`src/rtl/shift_seq_pkg.sv`:
```
// Shared definitions for the multi-position shift sequencer: op codes,
// FSM state encoding and default widths. The ALU op decode uses the same
// op constants, so keep this the single source of truth.
package shift_seq_pkg;

    // Default datapath width and step-counter width
    localparam int DEFAULT_W     = 128;
    localparam int DEFAULT_CNT_W = 7;

    // Operation codes (3'd6 and 3'd7 are invalid)
    localparam logic [2:0] OP_SLL  = 3'd0;
    localparam logic [2:0] OP_SRL  = 3'd1;
    localparam logic [2:0] OP_SLA  = 3'd2;
    localparam logic [2:0] OP_SRA  = 3'd3;
    localparam logic [2:0] OP_ROTL = 3'd4;
    localparam logic [2:0] OP_ROTR = 3'd5;

    // Sequencer state encoding
    typedef enum logic [1:0] {
        ST_IDLE = 2'd0,
        ST_RUN  = 2'd1,
        ST_DONE = 2'd2,
        ST_ERR  = 2'd3
    } state_t;

    // True for the six defined operations
    function automatic logic op_is_valid(input logic [2:0] op_code);
        return (op_code <= OP_ROTR);
    endfunction

endpackage : shift_seq_pkg

```
`src/rtl/shift_rotate_unit.sv`:
```
// Combinational single-position shifter/rotator over the full word.
// Left-moving ops take bit i from bit i-1, right-moving ops take bit i from
// bit i+1; only the fill bit at the open end depends on the operation.
// Undefined select codes pass the input through unchanged.
module shift_rotate_unit
    import shift_seq_pkg::*;
#(
    parameter int W = DEFAULT_W
) (
    input  logic [W-1:0] in,
    input  logic [2:0]   sel,
    output logic [W-1:0] out
);

    logic [W-1:0] left_word;
    logic [W-1:0] right_word;
    logic         lsb_fill;
    logic         msb_fill;

    // Fill bits for the vacated end of the word
    always_comb begin
        lsb_fill = 1'b0;
        msb_fill = 1'b0;
        if (sel == OP_ROTL) begin
            lsb_fill = in[W-1];
        end
        if (sel == OP_SRA) begin
            msb_fill = in[W-1];
        end else if (sel == OP_ROTR) begin
            msb_fill = in[0];
        end
    end

    // Per-bit neighbour wiring for the left- and right-moving words
    generate
        for (genvar gi = 0; gi < W; gi++) begin : g_bit
            if (gi == 0) begin : g_lsb
                assign left_word[gi] = lsb_fill;
            end else begin : g_lsb_n
                assign left_word[gi] = in[gi-1];
            end
            if (gi == W-1) begin : g_msb
                assign right_word[gi] = msb_fill;
            end else begin : g_msb_n
                assign right_word[gi] = in[gi+1];
            end
        end
    endgenerate

    // Direction select
    always_comb begin
        out = in;
        case (sel)
            OP_SLL, OP_SLA, OP_ROTL: out = left_word;
            OP_SRL, OP_SRA, OP_ROTR: out = right_word;
            default:                 out = in;
        endcase
    end

endmodule : shift_rotate_unit

```
`src/rtl/shift_sequencer.sv`:
```
// Multi-position shift/rotate controller. A command is latched on start
// (in IDLE or DONE), then the single-position unit is applied once per
// clock until the requested amount of steps has been taken. All outputs
// are registered; result is the working register itself.
module shift_sequencer
    import shift_seq_pkg::*;
#(
    parameter int W     = DEFAULT_W,
    parameter int CNT_W = DEFAULT_CNT_W
) (
    input  logic             clk,
    input  logic             rst,
    input  logic             start,
    input  logic [2:0]       op,
    input  logic [CNT_W-1:0] amount,
    input  logic [W-1:0]     data_in,
    output logic             busy,
    output logic             done,
    output logic             err,
    output logic [W-1:0]     result
);

    state_t           state_reg;
    logic [2:0]       op_reg;
    logic [CNT_W-1:0] cnt_reg;
    logic [W-1:0]     work_reg;
    logic             busy_reg;
    logic             done_reg;
    logic             err_reg;
    logic [W-1:0]     step_next;

    // One step of the latched operation applied to the working register
    shift_rotate_unit #(
        .W (W)
    ) u_unit (
        .in  (work_reg),
        .sel (op_reg),
        .out (step_next)
    );

    // Sequencer FSM, step counter, working register and registered flags
    always_ff @(posedge clk or posedge rst) begin
        if (rst) begin
            state_reg <= ST_IDLE;
            op_reg    <= OP_SLL;
            cnt_reg   <= '0;
            work_reg  <= '0;
            busy_reg  <= 1'b0;
            done_reg  <= 1'b0;
            err_reg   <= 1'b0;
        end else begin
            // done/err are single-cycle pulses unless re-armed below
            done_reg <= 1'b0;
            err_reg  <= 1'b0;
            case (state_reg)
                ST_IDLE, ST_DONE: begin
                    if (start) begin
                        op_reg   <= op;
                        cnt_reg  <= amount;
                        work_reg <= data_in;
                        if (!op_is_valid(op)) begin
                            // Operand is kept untouched and reported as-is
                            state_reg <= ST_ERR;
                            done_reg  <= 1'b1;
                            err_reg   <= 1'b1;
                            busy_reg  <= 1'b0;
                        end else if (amount == '0) begin
                            state_reg <= ST_DONE;
                            done_reg  <= 1'b1;
                            busy_reg  <= 1'b0;
                        end else begin
                            state_reg <= ST_RUN;
                            busy_reg  <= 1'b1;
                        end
                    end else begin
                        state_reg <= ST_IDLE;
                    end
                end
                ST_RUN: begin
                    // Inputs (including start) are ignored while stepping
                    work_reg <= step_next;
                    cnt_reg  <= cnt_reg - 1'b1;
                    if (cnt_reg == {{(CNT_W-1){1'b0}}, 1'b1}) begin
                        state_reg <= ST_DONE;
                        done_reg  <= 1'b1;
                        busy_reg  <= 1'b0;
                    end
                end
                ST_ERR: begin
                    state_reg <= ST_IDLE;
                end
                default: begin
                    state_reg <= ST_IDLE;
                    busy_reg  <= 1'b0;
                end
            endcase
        end
    end

    assign busy   = busy_reg;
    assign done   = done_reg;
    assign err    = err_reg;
    assign result = work_reg;

endmodule : shift_sequencer

```
`config.mk`:
```
export PLATFORM = asap7
export DESIGN_NAME = shift_sequencer
export DESIGN_NICKNAME = d
export VERILOG_FILES = /design/src/rtl/shift_seq_pkg.sv /design/src/rtl/shift_rotate_unit.sv /design/src/rtl/shift_sequencer.sv
export SDC_FILE = /design/constraint.sdc
export NUM_CORES = 1
export LEC_CHECK = 0
export BUFFER_PORTS_ARGS = -buffer_cell BUFx4_ASAP7_75t_R
export CAP_MARGIN = 30
export CORE_MARGIN = 1.2
export CORE_UTILIZATION = 40
export CORNER = BC
export DETAILED_ROUTE_END_ITERATION = 16
export SYNTH_ARGS = -nofsm -noshare
export SYNTH_HDL_FRONTEND = slang
export SYNTH_HIERARCHICAL = 1
export SYNTH_MINIMUM_KEEP_SIZE = 0
export SYNTH_SLANG_ARGS = --single-unit
```
`constraint.sdc`:
```
# times in ps, capacitances in fF
create_clock -name clk -period 694 [get_ports clk]
set_input_delay 69.4 -clock clk [delete_from_list [all_inputs] [get_ports clk]]
set_output_delay 69.4 -clock clk [all_outputs]
set_load 5 [all_outputs]
```
`asap7_excerpts/config.mk`:
```
# Some lines of asap7/config.mk
# A value set with ?= is a default, which the design's own settings replace.
export DONT_USE_CELLS          = *x1p*_ASAP7* *xp*_ASAP7*
export DONT_USE_CELLS          += SDF* ICG*
export IO_PLACER_H             ?= M4
export IO_PLACER_V             ?= M5
export PLACE_DENSITY ?= 0.60
export MIN_ROUTING_LAYER       ?= M2
export MIN_CLK_ROUTING_LAYER   ?= M4
export MAX_ROUTING_LAYER       ?= M7
```
`asap7_excerpts/tech.lef`:
```
# Some lines of asap7/lef/asap7_tech_1x_201209.lef
LAYER M2
  TYPE ROUTING ;
  DIRECTION HORIZONTAL ;
  WIDTH 0.018 ;
  PITCH 0.045 0.036 ;
END M2
LAYER M3
  TYPE ROUTING ;
  DIRECTION VERTICAL ;
  PITCH 0.036 ;
  WIDTH 0.018 ;
END M3
LAYER M4
  TYPE ROUTING ;
  DIRECTION HORIZONTAL ;
  PITCH 0.048 ;
  WIDTH 0.024 ;
END M4
LAYER M5
  TYPE ROUTING ;
  DIRECTION VERTICAL ;
  PITCH 0.048 ;
  WIDTH 0.024 ;
END M5
LAYER M6
  TYPE ROUTING ;
  DIRECTION HORIZONTAL ;
  PITCH 0.064 ;
  WIDTH 0.032 ;
END M6
LAYER M7
  TYPE ROUTING ;
  DIRECTION VERTICAL ;
  PITCH 0.064 ;
  WIDTH 0.032 ;
  TYPE ROUTING ;
  DIRECTION VERTICAL ;
END M7
# Some lines of asap7/lef/asap7sc7p5t_28_R_1x_220121a.lef
SITE asap7sc7p5t
  CLASS CORE ;
  SIZE 0.054 BY 0.270 ;
END asap7sc7p5t
```
`asap7_excerpts/setRC.tcl`:
```
# Some lines of asap7/setRC.tcl
# kohm/um and fF/um, for estimates until the routed wires are extracted.
set_layer_rc -layer M2 -resistance 4.62311E-02 -capacitance 1.84542E-01
set_layer_rc -layer M3 -resistance 3.63251E-02 -capacitance 1.53955E-01
set_layer_rc -layer M4 -resistance 2.03083E-02 -capacitance 1.89434E-01
set_layer_rc -layer M5 -resistance 1.93005E-02 -capacitance 1.71593E-01
set_layer_rc -layer M6 -resistance 1.18619E-02 -capacitance 1.76146E-01
set_layer_rc -layer M7 -resistance 1.25311E-02 -capacitance 1.47030E-01
set_wire_rc -signal -resistance 3.23151E-02 -capacitance 1.73323E-01
set_wire_rc -clock -resistance 5.13971E-02 -capacitance 1.44549E-01
```
`asap7_excerpts/cells.lib`:
```
/* An excerpt, not the whole library; the values are those that the flow read. It holds, for a
   selection of cell families, the type with the most total area after synthesis (run 1). Some cells
   of the worst setup path after layout (run 1) are included. Delay tables are given for some arcs
   of that path, cut to the rows and columns near its slews and loads. Where several tables fit an
   arc's edges, the slowest sets its delay; tables that set no delay on this path are left out.
   Further tables are examples, with their first few index points only. All files have the units and
   conditions of the first. Everything else is left out. */
/* asap7/lib/NLDM/asap7sc7p5t_AO_RVT_FF_nldm_211120.lib.gz */
library (asap7sc7p5t_AO_RVT_FF_nldm_211120) {
  delay_model : table_lookup;
  capacitive_load_unit (1,ff);
  leakage_power_unit : "1pW";
  time_unit : "1ps";
  voltage_unit : "1V";
  nom_temperature : 0;
  nom_voltage : 0.77;
  operating_conditions (PVT_0P77V_0C) {
    process : 1;
    temperature : 0;
    voltage : 0.77;
  }
  lu_table_template (delay_template_7x7_x1) {
    variable_1 : input_net_transition;
    variable_2 : total_output_net_capacitance;
  }
  power_lut_template (power_template_7x7_x1) {
    variable_1 : input_transition_time;
    variable_2 : total_output_net_capacitance;
  }
  cell (AO221x1_ASAP7_75t_R) {
    area : 0.1458;
    leakage_power () {
      value : 77.6341;
    }
    pin (Y) {
      direction : output;
      function : "(A1 * A2) + (B1 * B2) + (C)";
      max_capacitance : 46.08;
      internal_power () {
        related_pin : "C";
        when : "(!A1 * !A2 * !B1 * !B2)";
        rise_power (power_template_7x7_x1) {
          index_1 ("5, 10, 20");
          index_2 ("0.72, 1.44, 2.88");
          values ( \
            "0.123873, 0.128835, 0.134348", \
            "0.120239, 0.124969, 0.129307", \
            "0.116455, 0.118567, 0.123091" \
          );
        }
      }
    }
    pin (A1) {
      direction : input;
      capacitance : 0.524398;
    }
    pin (A2) {
      direction : input;
      capacitance : 0.490212;
    }
    pin (B1) {
      direction : input;
      capacitance : 0.570435;
    }
    pin (B2) {
      direction : input;
      capacitance : 0.537586;
    }
    pin (C) {
      direction : input;
      capacitance : 0.534412;
    }
  }
  cell (AOI21x1_ASAP7_75t_R) {
    area : 0.11664;
    pin (Y) {
      direction : output;
      function : "(!A1 * !B) + (!A2 * !B)";
      max_capacitance : 23.04;
      timing () {
        related_pin : "B";
        timing_sense : negative_unate;
        timing_type : combinational;
        when : "(A1 * !A2)";
        cell_rise (delay_template_7x7_x1) {
          index_1 ("10, 20, 40");
          index_2 ("0.36, 0.72");
          values ( \
            "8.05003, 9.04459", \
            "10.1169, 11.4443", \
            "12.9424, 14.6526" \
          );
        }
      }
    }
    pin (A1) {
      direction : input;
      capacitance : 1.23979;
    }
    pin (A2) {
      direction : input;
      capacitance : 1.08977;
    }
    pin (B) {
      direction : input;
      capacitance : 1.24162;
    }
  }
}
/* asap7/lib/NLDM/asap7sc7p5t_INVBUF_RVT_FF_nldm_220122.lib.gz */
library (asap7sc7p5t_INVBUF_RVT_FF_nldm_211120) {
  lu_table_template (delay_template_7x7_x1) {
    variable_1 : input_net_transition;
    variable_2 : total_output_net_capacitance;
  }
  cell (BUFx2_ASAP7_75t_R) {
    area : 0.0729;
    leakage_power () {
      value : 86.9786;
    }
    pin (Y) {
      direction : output;
      function : "A";
      max_capacitance : 92.16;
    }
    pin (A) {
      direction : input;
      capacitance : 0.577042;
    }
  }
  cell (BUFx6f_ASAP7_75t_R) {
    area : 0.1458;
    pin (Y) {
      direction : output;
      function : "A";
      max_capacitance : 184.32;
      timing () {
        related_pin : "A";
        timing_sense : positive_unate;
        timing_type : combinational;
        cell_rise (delay_template_7x7_x1) {
          index_1 ("40, 80, 160");
          index_2 ("46.08, 92.16");
          values ( \
            "39.4394, 60.216", \
            "44.03, 64.9119", \
            "50.11, 70.8639" \
          );
        }
      }
    }
    pin (A) {
      direction : input;
      capacitance : 1.33316;
    }
  }
  cell (INVx2_ASAP7_75t_R) {
    area : 0.05832;
    pin (Y) {
      direction : output;
      function : "!A";
      max_capacitance : 92.16;
      timing () {
        related_pin : "A";
        timing_sense : negative_unate;
        timing_type : combinational;
        cell_fall (delay_template_7x7_x1) {
          index_1 ("80, 160");
          index_2 ("23.04, 46.08, 92.16");
          values ( \
            "52.8341, 80.2448, 133.61", \
            "69.041, 104.484, 160.105" \
          );
        }
      }
    }
    pin (A) {
      direction : input;
      capacitance : 1.32045;
    }
  }
}
/* asap7/lib/NLDM/asap7sc7p5t_OA_RVT_FF_nldm_211120.lib.gz */
library (asap7sc7p5t_OA_RVT_FF_nldm_211120) {
  cell (OA21x2_ASAP7_75t_R) {
    area : 0.10206;
    leakage_power () {
      value : 118.393;
    }
    pin (Y) {
      direction : output;
      function : "(A1 * B) + (A2 * B)";
      max_capacitance : 92.16;
    }
    pin (A1) {
      direction : input;
      capacitance : 0.618357;
    }
    pin (A2) {
      direction : input;
      capacitance : 0.64849;
    }
    pin (B) {
      direction : input;
      capacitance : 0.636321;
    }
  }
}
/* asap7/lib/NLDM/asap7sc7p5t_SIMPLE_RVT_FF_nldm_211120.lib.gz */
library (asap7sc7p5t_SIMPLE_RVT_FF_nldm_250407) {
  lu_table_template (delay_template_7x7) {
    variable_1 : input_net_transition;
    variable_2 : total_output_net_capacitance;
  }
  cell (AND2x2_ASAP7_75t_R) {
    area : 0.08748;
    cell_leakage_power : 91.3895;
    leakage_power () {
      value : 91.3895;
    }
    pin (Y) {
      direction : output;
      function : "(A * B)";
      max_capacitance : 92.16;
    }
    pin (A) {
      direction : input;
      capacitance : 0.565527;
    }
    pin (B) {
      direction : input;
      capacitance : 0.577011;
    }
  }
  cell (NAND2x2_ASAP7_75t_R) {
    area : 0.1458;
    pin (Y) {
      direction : output;
      function : "(!A) + (!B)";
      max_capacitance : 92.16;
      timing () {
        related_pin : "B";
        timing_sense : negative_unate;
        timing_type : combinational;
        cell_rise (delay_template_7x7) {
          index_1 ("80, 160");
          index_2 ("23.04, 46.08");
          values ( \
            "61.3501, 92.3147", \
            "82.613, 119.963" \
          );
        }
      }
    }
    pin (A) {
      direction : input;
      capacitance : 2.09909;
    }
    pin (B) {
      direction : input;
      capacitance : 2.22176;
    }
  }
}
/* asap7/lib/NLDM/asap7sc7p5t_SEQ_RVT_FF_nldm_220123.lib */
library (asap7sc7p5t_SEQ_RVT_FF_nldm_220123) {
  lu_table_template (delay_template_7x7) {
    variable_1 : input_net_transition;
    variable_2 : total_output_net_capacitance;
  }
  power_lut_template (passive_power_template_7x1) {
    variable_1 : input_transition_time;
  }
  cell (DFFASRHQNx1_ASAP7_75t_R) {
    area : 0.37908;
    leakage_power () {
      value : 190.671;
    }
    pin (QN) {
      direction : output;
      function : "IQN";
      max_capacitance : 46.08;
      timing () {
        related_pin : "CLK";
        timing_sense : non_unate;
        timing_type : rising_edge;
        cell_rise (delay_template_7x7) {
          index_1 ("10, 20");
          index_2 ("23.04, 46.08");
          values ( \
            "104.727, 165.441", \
            "107.432, 168.159" \
          );
        }
      }
    }
    pin (CLK) {
      direction : input;
      capacitance : 0.503152;
      internal_power () {
        when : "(!D * !RESETN * !SETN * !QN)";
        rise_power (passive_power_template_7x1) {
          index_1 ("5, 10, 20");
          values ( \
            "0.3345, 0.32966, 0.324972" \
          );
        }
      }
    }
    pin (D) {
      direction : input;
      capacitance : 0.623429;
    }
    pin (RESETN) {
      direction : input;
      capacitance : 0.802909;
    }
    pin (SETN) {
      direction : input;
      capacitance : 1.16446;
    }
    ff (IQN,IQNN) {
      clear : "!SETN";
      clocked_on : "CLK";
      next_state : "!D";
      preset : "!RESETN";
    }
  }
}
```
# Use of the excerpt's cells after synthesis (run 1)
# synth_cells_by_type
lib_cell,count,area_um2
DFFASRHQNx1,143,54.208
AO221x1,229,33.388
OA21x2,230,23.474
AND2x2,129,11.285
BUFx2,110,8.019
BUFx6f,16,2.333
AOI21x1,9,1.050
NAND2x2,2,0.292
INVx2,2,0.117
other types (24),357,27.046
all cells,1227,161.211

# Cell delays on the worst setup path of the routed design (run 1)
# Extracted parasitics: loads include the wires, and delays are computed at the effective capacitance, not at the whole load.
# layout_path_start
path_kind,register -> register
launch_clk_at_ps,63.5
# layout_path_arcs
lib_cell,pins,edges,wire_delay_in_ps,input_transition_ps,output_load_fF,cell_delay_ps
DFFASRHQNx1,CLK->QN,rise->rise,0.0,11.8,23.71,103.0
INVx2,A->Y,rise->fall,8.0,158.2,31.22,75.8
NAND2x2,B->Y,fall->rise,11.9,125.5,31.65,84.2
BUFx6f,A->Y,rise->rise,4.2,124.9,72.45,42.5
OAI22x1,A2->Y,rise->fall,43.0,151.6,1.37,22.9
AOI21x1,B->Y,fall->rise,0.1,34.7,0.67,13.6
# layout_path_end
arrival_time_ps,472.7
required_ps,742.8
path_slack_ps,270.2

==> impl_metrics.py, run 1 <==
metrics = {
    "status": {
        "status": "finished with violations",
        "violations": "max-slew violations",
    },
    "synthesis": {
        "netlist_instances": 1227,
        "ys_seq_area_share_pct": 33.6,
        "synth_top_area_share_pct": 33.6,
        "synth.area.top_cells": "DFFASRHQNx1, AO221x1, OA21x2, AND2x2, AND3x1",
        "synth_seq_cells": 143,
        "yosys_warnings": 33,
        "synth_top_area_cell": "DFFASRHQNx1",
        "yosysMostFrequentCell": "OA21x2",
        "yosysUniqueCellTypes": 33,
        "syn_area_um2": 161,
        "synth_flop_cell": "DFFASRHQNx1",
        "synth.avg_cell_area_um2": 0.131,
        "async_reset_ff_share_pct": 100,
        "synth_top_cells_by_count": "OA21x2, AO221x1, DFFASRHQNx1",
    },
    "critical_path": {
        "r2r_setup_slack_ps": 270,
        "r2r-end": "result[81]",
        "cp.required_ps": 743,
        "rr_worst_depth": 5,
        "start_kind": "flip-flop",
        "cp-end-kind": "flip-flop",
        "crit_type": "reg2reg",
        "r2r_start": "state_reg[0]",
        "critPathMaxFanout": 77,
        "arrival_ps": 473,
    },
    "cts": {
        "postCtsHoldBufs": 0,
        "cts_buffer_depth": 2,
        "clk_latency_ps": 64,
        "clockRootBuffer": "BUFx4",
        "cts_setup_buffers": 0,
        "cts_tree": "built",
        "h-tree-depth": 4,
        "clk_pin_slew_worst_paths_ps": 13,
        "cts_resized": 0,
        "cts_sinks": 143,
        "numCtsBuffers": 17,
    },
    "detailed_routing": {
        "num_vias": 14282,
        "drtIter0Drc": 682,
        "vias_per_cell": 8.46,
        "dr.pass1.iters": 5,
        "wirelength_um": 4790,
        "avgRoutedWirePerCell_um": 2.84,
        "drc_errors": 0,
        "ant_nets": 0,
    },
    "timing": {
        "worst_pin_slew_ps": 327,
        "min_period_ps": 424,
        "relSlewSlack_pct": -2.34,
        "whs_ps": 24.2,
        "fmax_mhz": 2360,
        "clock_skew_ps": 4.31,
        "finalSetupViolations": 0,
        "fin_crit_sh_pct": 61.1,
        "setup_tns_ps": 0,
        "grt_setup_unrepaired": "no",
        "finalHoldViolCount": 0,
        "report.final.slew_viol_count": 18,
    },
    "final_layout": {
        "fin_area_um2": 197,
        "largest_reg_flops": 128,
        "drive_above_1_share_pct": 45.5,
        "nNetsFinal": 1670,
        "finalNonFillerCells": 1688,
        "synthToLayoutAreaGrowth_pct": 22.0,
        "diodes": 0,
        "final_util_pct": 49.9,
    },
    "global_route": {
        "grt_pass1_vias": 12461,
        "grt_max_degree": 131,
        "grt_pass1_wl_um": 7270,
        "grt_usage_pct": 11.1,
        "grt-ovfl-total": 0,
    },
    "die": {
        "core_area_um2": 394,
        "num_rows": 73,
        "dieArea_um2": 505,
        "die_h_um": 22.5,
        "start_util_pct": 40.9,
        "die_w_um": 22.5,
        "ios": 272,
    },
    "placement": {
        "place_area_um2": 190,
        "hpwl_um": 3020,
        "gp_congestion": 0.549,
        "portBuffers": 271,
        "dp.cells": 1655,
    },
    "hold_path": {
        "min_to": "result[80]",
        "holdPathStages": 3,
        "min_path_type": "in2reg",
        "hp-start": "data_in[80]",
    },
    "pwr": {
        "ir_drop_v": 0.00550,
        "p_leak_nw": 104,
        "power_density_mw_per_mm2": 17700,
    },
    "run": {
        "maxCapViolCount": 0,
    },
}
[area by class of cell]
type	instances	area [µm²]
Clock buffer	28	5.76
Clock inverter	4	0.335
Fill cell	2104	197
Inverter	142	6.31
Multi-Input combinational cell	790	88.2
Sequential cell	143	54.2
Tap cell	146	4.26
Tie cell	143	6.25
Timing Repair Buffer	292	31.4
[power by group]
group	switching [mW]	total (mW)	internal, mW
sequential	0.0647	0.642	0.577
clock	0.130	0.365	0.236
combinational	1.19	2.47	1.29
[worst max-delay path, cell delays in order, from the launching register on]
cell         delay, ps
DFFASRHQNx1        103
INVx2               76
NAND2x2             84
BUFx6f              42
OAI22x1             23
AOI21x1             14
[per-layer routing]
metal	vias up	wire (µm)	share of wire, %	GRT usage, %
M1	5034	-	-	-
M2	7782	1710	36	26.1
M3	1287	2300	48	22.0
M4	179	625	13	3.67
M5	0	152	3.2	2.49
M6	0	0	0	0
M7	-	0	0	0
[cell usage in the layout (no fill, tap or decap), types with 2 or more instances in the layout]
cell         count
AND2x2         129
AND3x1         104
AND4x1           6
AO21x1          24
AO221x1        229
AO32x1          25
AOI21x1          9
BUFx10          17
BUFx12           8
BUFx16f          6
BUFx3            7
BUFx4          272
BUFx6f           7
BUFx8            3
DFFASRHQNx1    143
INVx1          136
INVx2            5
INVx3            3
NAND2x1          5
NAND2x2          3
OA21x2         230
OAI22x1          7
OR2x2            4
OR3x1            2
OR4x1            2
TIEHIx1        143
[logic make-up (layout without fill, tap and decap cells)]
kind of cell	Yosys count	count (layout)	synth area share, %
AOI/OAI and AO/OA	531	531	40.3
DFF	143	143	33.6
other	1	143	0.0271
buffers and inverters	293	466	11.7
and+or+nand+nor	258	258	14.2
xor gates and xnor gates	1	1	0.0995
[worst max path at each step]
| stage | from | endpoint | cells past startpoint |
|---|---|---|---|
| 2_1_floorplan | rst | busy | 1 |
| 3_3_place_gp | state_reg[0] | result[81] | 5 |
| 6_report | state_reg[0] | result[81] | 5 |
| 5_1_grt | state_reg[0] | result[82] | 5 |
| 4_1_cts | state_reg[0] | result[80] | 5 |
| 3_5_place_dp | state_reg[0] | result[83] | 5 |
[stage by stage]
stage               power (mW)  setup WS (ps)
floorplan                 2.72            357
global placement          3.08            301
detailed placement        3.11            303
CTS                       3.48            300
global route              3.60            262
finish                    3.48            270
(Power assumes the default switching activity.)
==> inputs of run 2 (changes only) <==
- PLACE_DENSITY: unset -> 0.65
- clock period: 694 -> 360 ps (I/O delays scaled with it)
==> impl_metrics.py, run 2 (same netlist as run 1, synthesis figures left out) <==
metrics = {
    "status": {
        "status": "completed",
    },
    "pwr": {
        "switching_share_pct": 39.9,
        "p_switching_mw": 2.66,
        "p_comb_share_pct": 71.5,
        "internal_power_mw": 4.01,
        "power_density_mw_per_mm2": 33500,
        "p_total_mw": 6.67,
        "ir_drop_v": 0.00983,
        "pwr-share-clk_pct": 10.2,
        "power.share.sequential_pct": 18.3,
        "p_leak_nw": 104,
    },
    "timing": {
        "finalSetupViolations": 0,
        "worst_pin_slew_ps": 269,
        "report.final.slew_viol_count": 0,
        "grt_setup_unrepaired": "no",
        "min_period_ps": 306,
        "finalHoldViolCount": 0,
        "fin_crit_sh_pct": 85.0,
        "setup_tns_ps": 0,
        "fmax_mhz": 3270,
        "relSlewSlack_pct": 15.8,
        "clock_skew_ps": 3.68,
    },
    "detailed_routing": {
        "vias_per_cell": 8.37,
        "avgRoutedWirePerCell_um": 2.72,
        "drtIter0Drc": 601,
        "ant_nets": 0,
        "wirelength_um": 4720,
        "num_vias": 14503,
        "drc_errors": 0,
        "dr.pass1.iters": 5,
    },
    "critical_path": {
        "arrival_ps": 363,
        "crit_slowest_cell": "DFFASRHQNx1",
        "critical_path_buf_inv_count": 2,
        "cp-end-kind": "flip-flop",
        "crit_type": "reg2reg",
        "max_stage_delay_ps": 53,
        "crit_family": "simple AND/OR/NAND/NOR gates",
        "r2r_setup_slack_ps": 54,
        "path_cells": "BUFx3 > NAND2x2 > BUFx6f > NOR2x1 > AOI21x1 > OAI21x1",
        "start_kind": "flip-flop",
        "cp.required_ps": 417,
        "critPathMaxFanout": 83,
    },
    "final_layout": {
        "synthToLayoutAreaGrowth_pct": 23.3,
        "fill_cells": 2127,
        "diodes": 0,
        "largest_reg_flops": 128,
        "layout_commonest_cell": "BUFx4",
        "drive_above_1_share_pct": 47.1,
        "final_cell_mix": "BUFx4, OA21x2, AO221x1",
        "finalNonFillerCells": 1733,
        "nNetsFinal": 1715,
    },
    "cts": {
        "cts_setup_buffers": 0,
        "h-tree-depth": 4,
        "cts_resized": 0,
        "clk_pin_slew_worst_paths_ps": 13,
        "clk_latency_ps": 64,
        "clockRootBuffer": "BUFx4",
        "cts_tree": "built",
        "cts_sinks": 143,
        "postCtsHoldBufs": 33,
        "numCtsBuffers": 17,
        "cts_buffer_depth": 2,
    },
    "die": {
        "num_rows": 73,
        "die_w_um": 22.5,
        "dieArea_um2": 505,
        "die_h_um": 22.5,
        "ios": 272,
        "start_util_pct": 40.9,
        "core_area_um2": 394,
    },
    "global_route": {
        "grt_usage_pct": 10.9,
        "grt-ovfl-total": 0,
        "grt_util_m2_pct": 26.5,
        "top_usage_layer": "M2",
        "grt_pass1_wl_um": 7210,
        "grt_util_m3_pct": 21.0,
        "grt_max_degree": 130,
        "use_m4_pct": 3.27,
        "grt_pass1_vias": 12738,
    },
    "run": {
        "maxCapViolCount": 0,
    },
    "hold_path": {
        "min_path_type": "in2reg",
    },
    "placement": {
        "hpwl_um": 2980,
        "dp.cells": 1660,
        "portBuffers": 271,
        "gp_congestion": 0.541,
    },
}
run 2: cell type report:
class                   count  area (µm²)  area share, %
flip-flops and latches    143        54.2           27.3
clock inverters             5       0.408          0.205
inverters                 142        6.31           3.18
clock buffers              27        5.42           2.73
well taps                 146        4.26           2.14
repair buffers            337        33.8           17.0
multi-input cells         790        88.2           44.3
tie cells                 143        6.25           3.15
run 2: layer usage:
layer | up-vias | wire, µm | part of all wire (%)
M2 | 7710 | 1650 | 35
M1 | 5124 | - | -
M3 | 1484 | 2220 | 47
M7 | - | 0 | 0
M6 | 0 | 0 | 0
M4 | 185 | 680 | 14
M5 | 0 | 171 | 3.6
run 2: worst register-to-register path, stage by stage, from the launching register on:
cell	delay, ps
DFFASRHQNx1	53
BUFx3	40
NAND2x2	31
BUFx6f	23
NOR2x1	124
AOI21x1	20
OAI21x1	10
run 2: power by group through the flow:
stage	combinational, mW	sequential (mW)	clock, mW
2_1_floorplan	4.01	1.23	0
3_3_place_gp	4.70	1.23	0
3_5_place_dp	4.72	1.24	0
4_1_cts	4.74	1.22	0.686
5_1_grt	4.95	1.24	0.706
6_report	4.77	1.22	0.680
run 2: final timing paths:
kind                                   start      endpoint  cells after the start
worst max-delay path            state_reg[0]  state_reg[0]                      6
worst min-delay path             data_in[80]    result[80]                      4
worst max register to register  state_reg[0]  state_reg[0]                      6
worst min register to register    result[80]    result[80]                      1
max in group asynchronous                rst   result[108]                      5
min in group asynchronous                rst    result[35]                      4
run 2: metrics by stage:
stage / utilization (%) / area (µm²) / hold WS [ps] / setup slack (ps)
floorplan: - / 167 / 36.1 / 56.7
global placement: 48.1 / 190 / 39.2 / 97.9
detailed placement: 48.2 / 190 / 39.4 / 122
CTS: 50.3 / 198 / 0.00150 / 119
global route: 50.5 / 199 / 0.0745 / 47.2
finish: 50.5 / 199 / 3.81 / 54.0
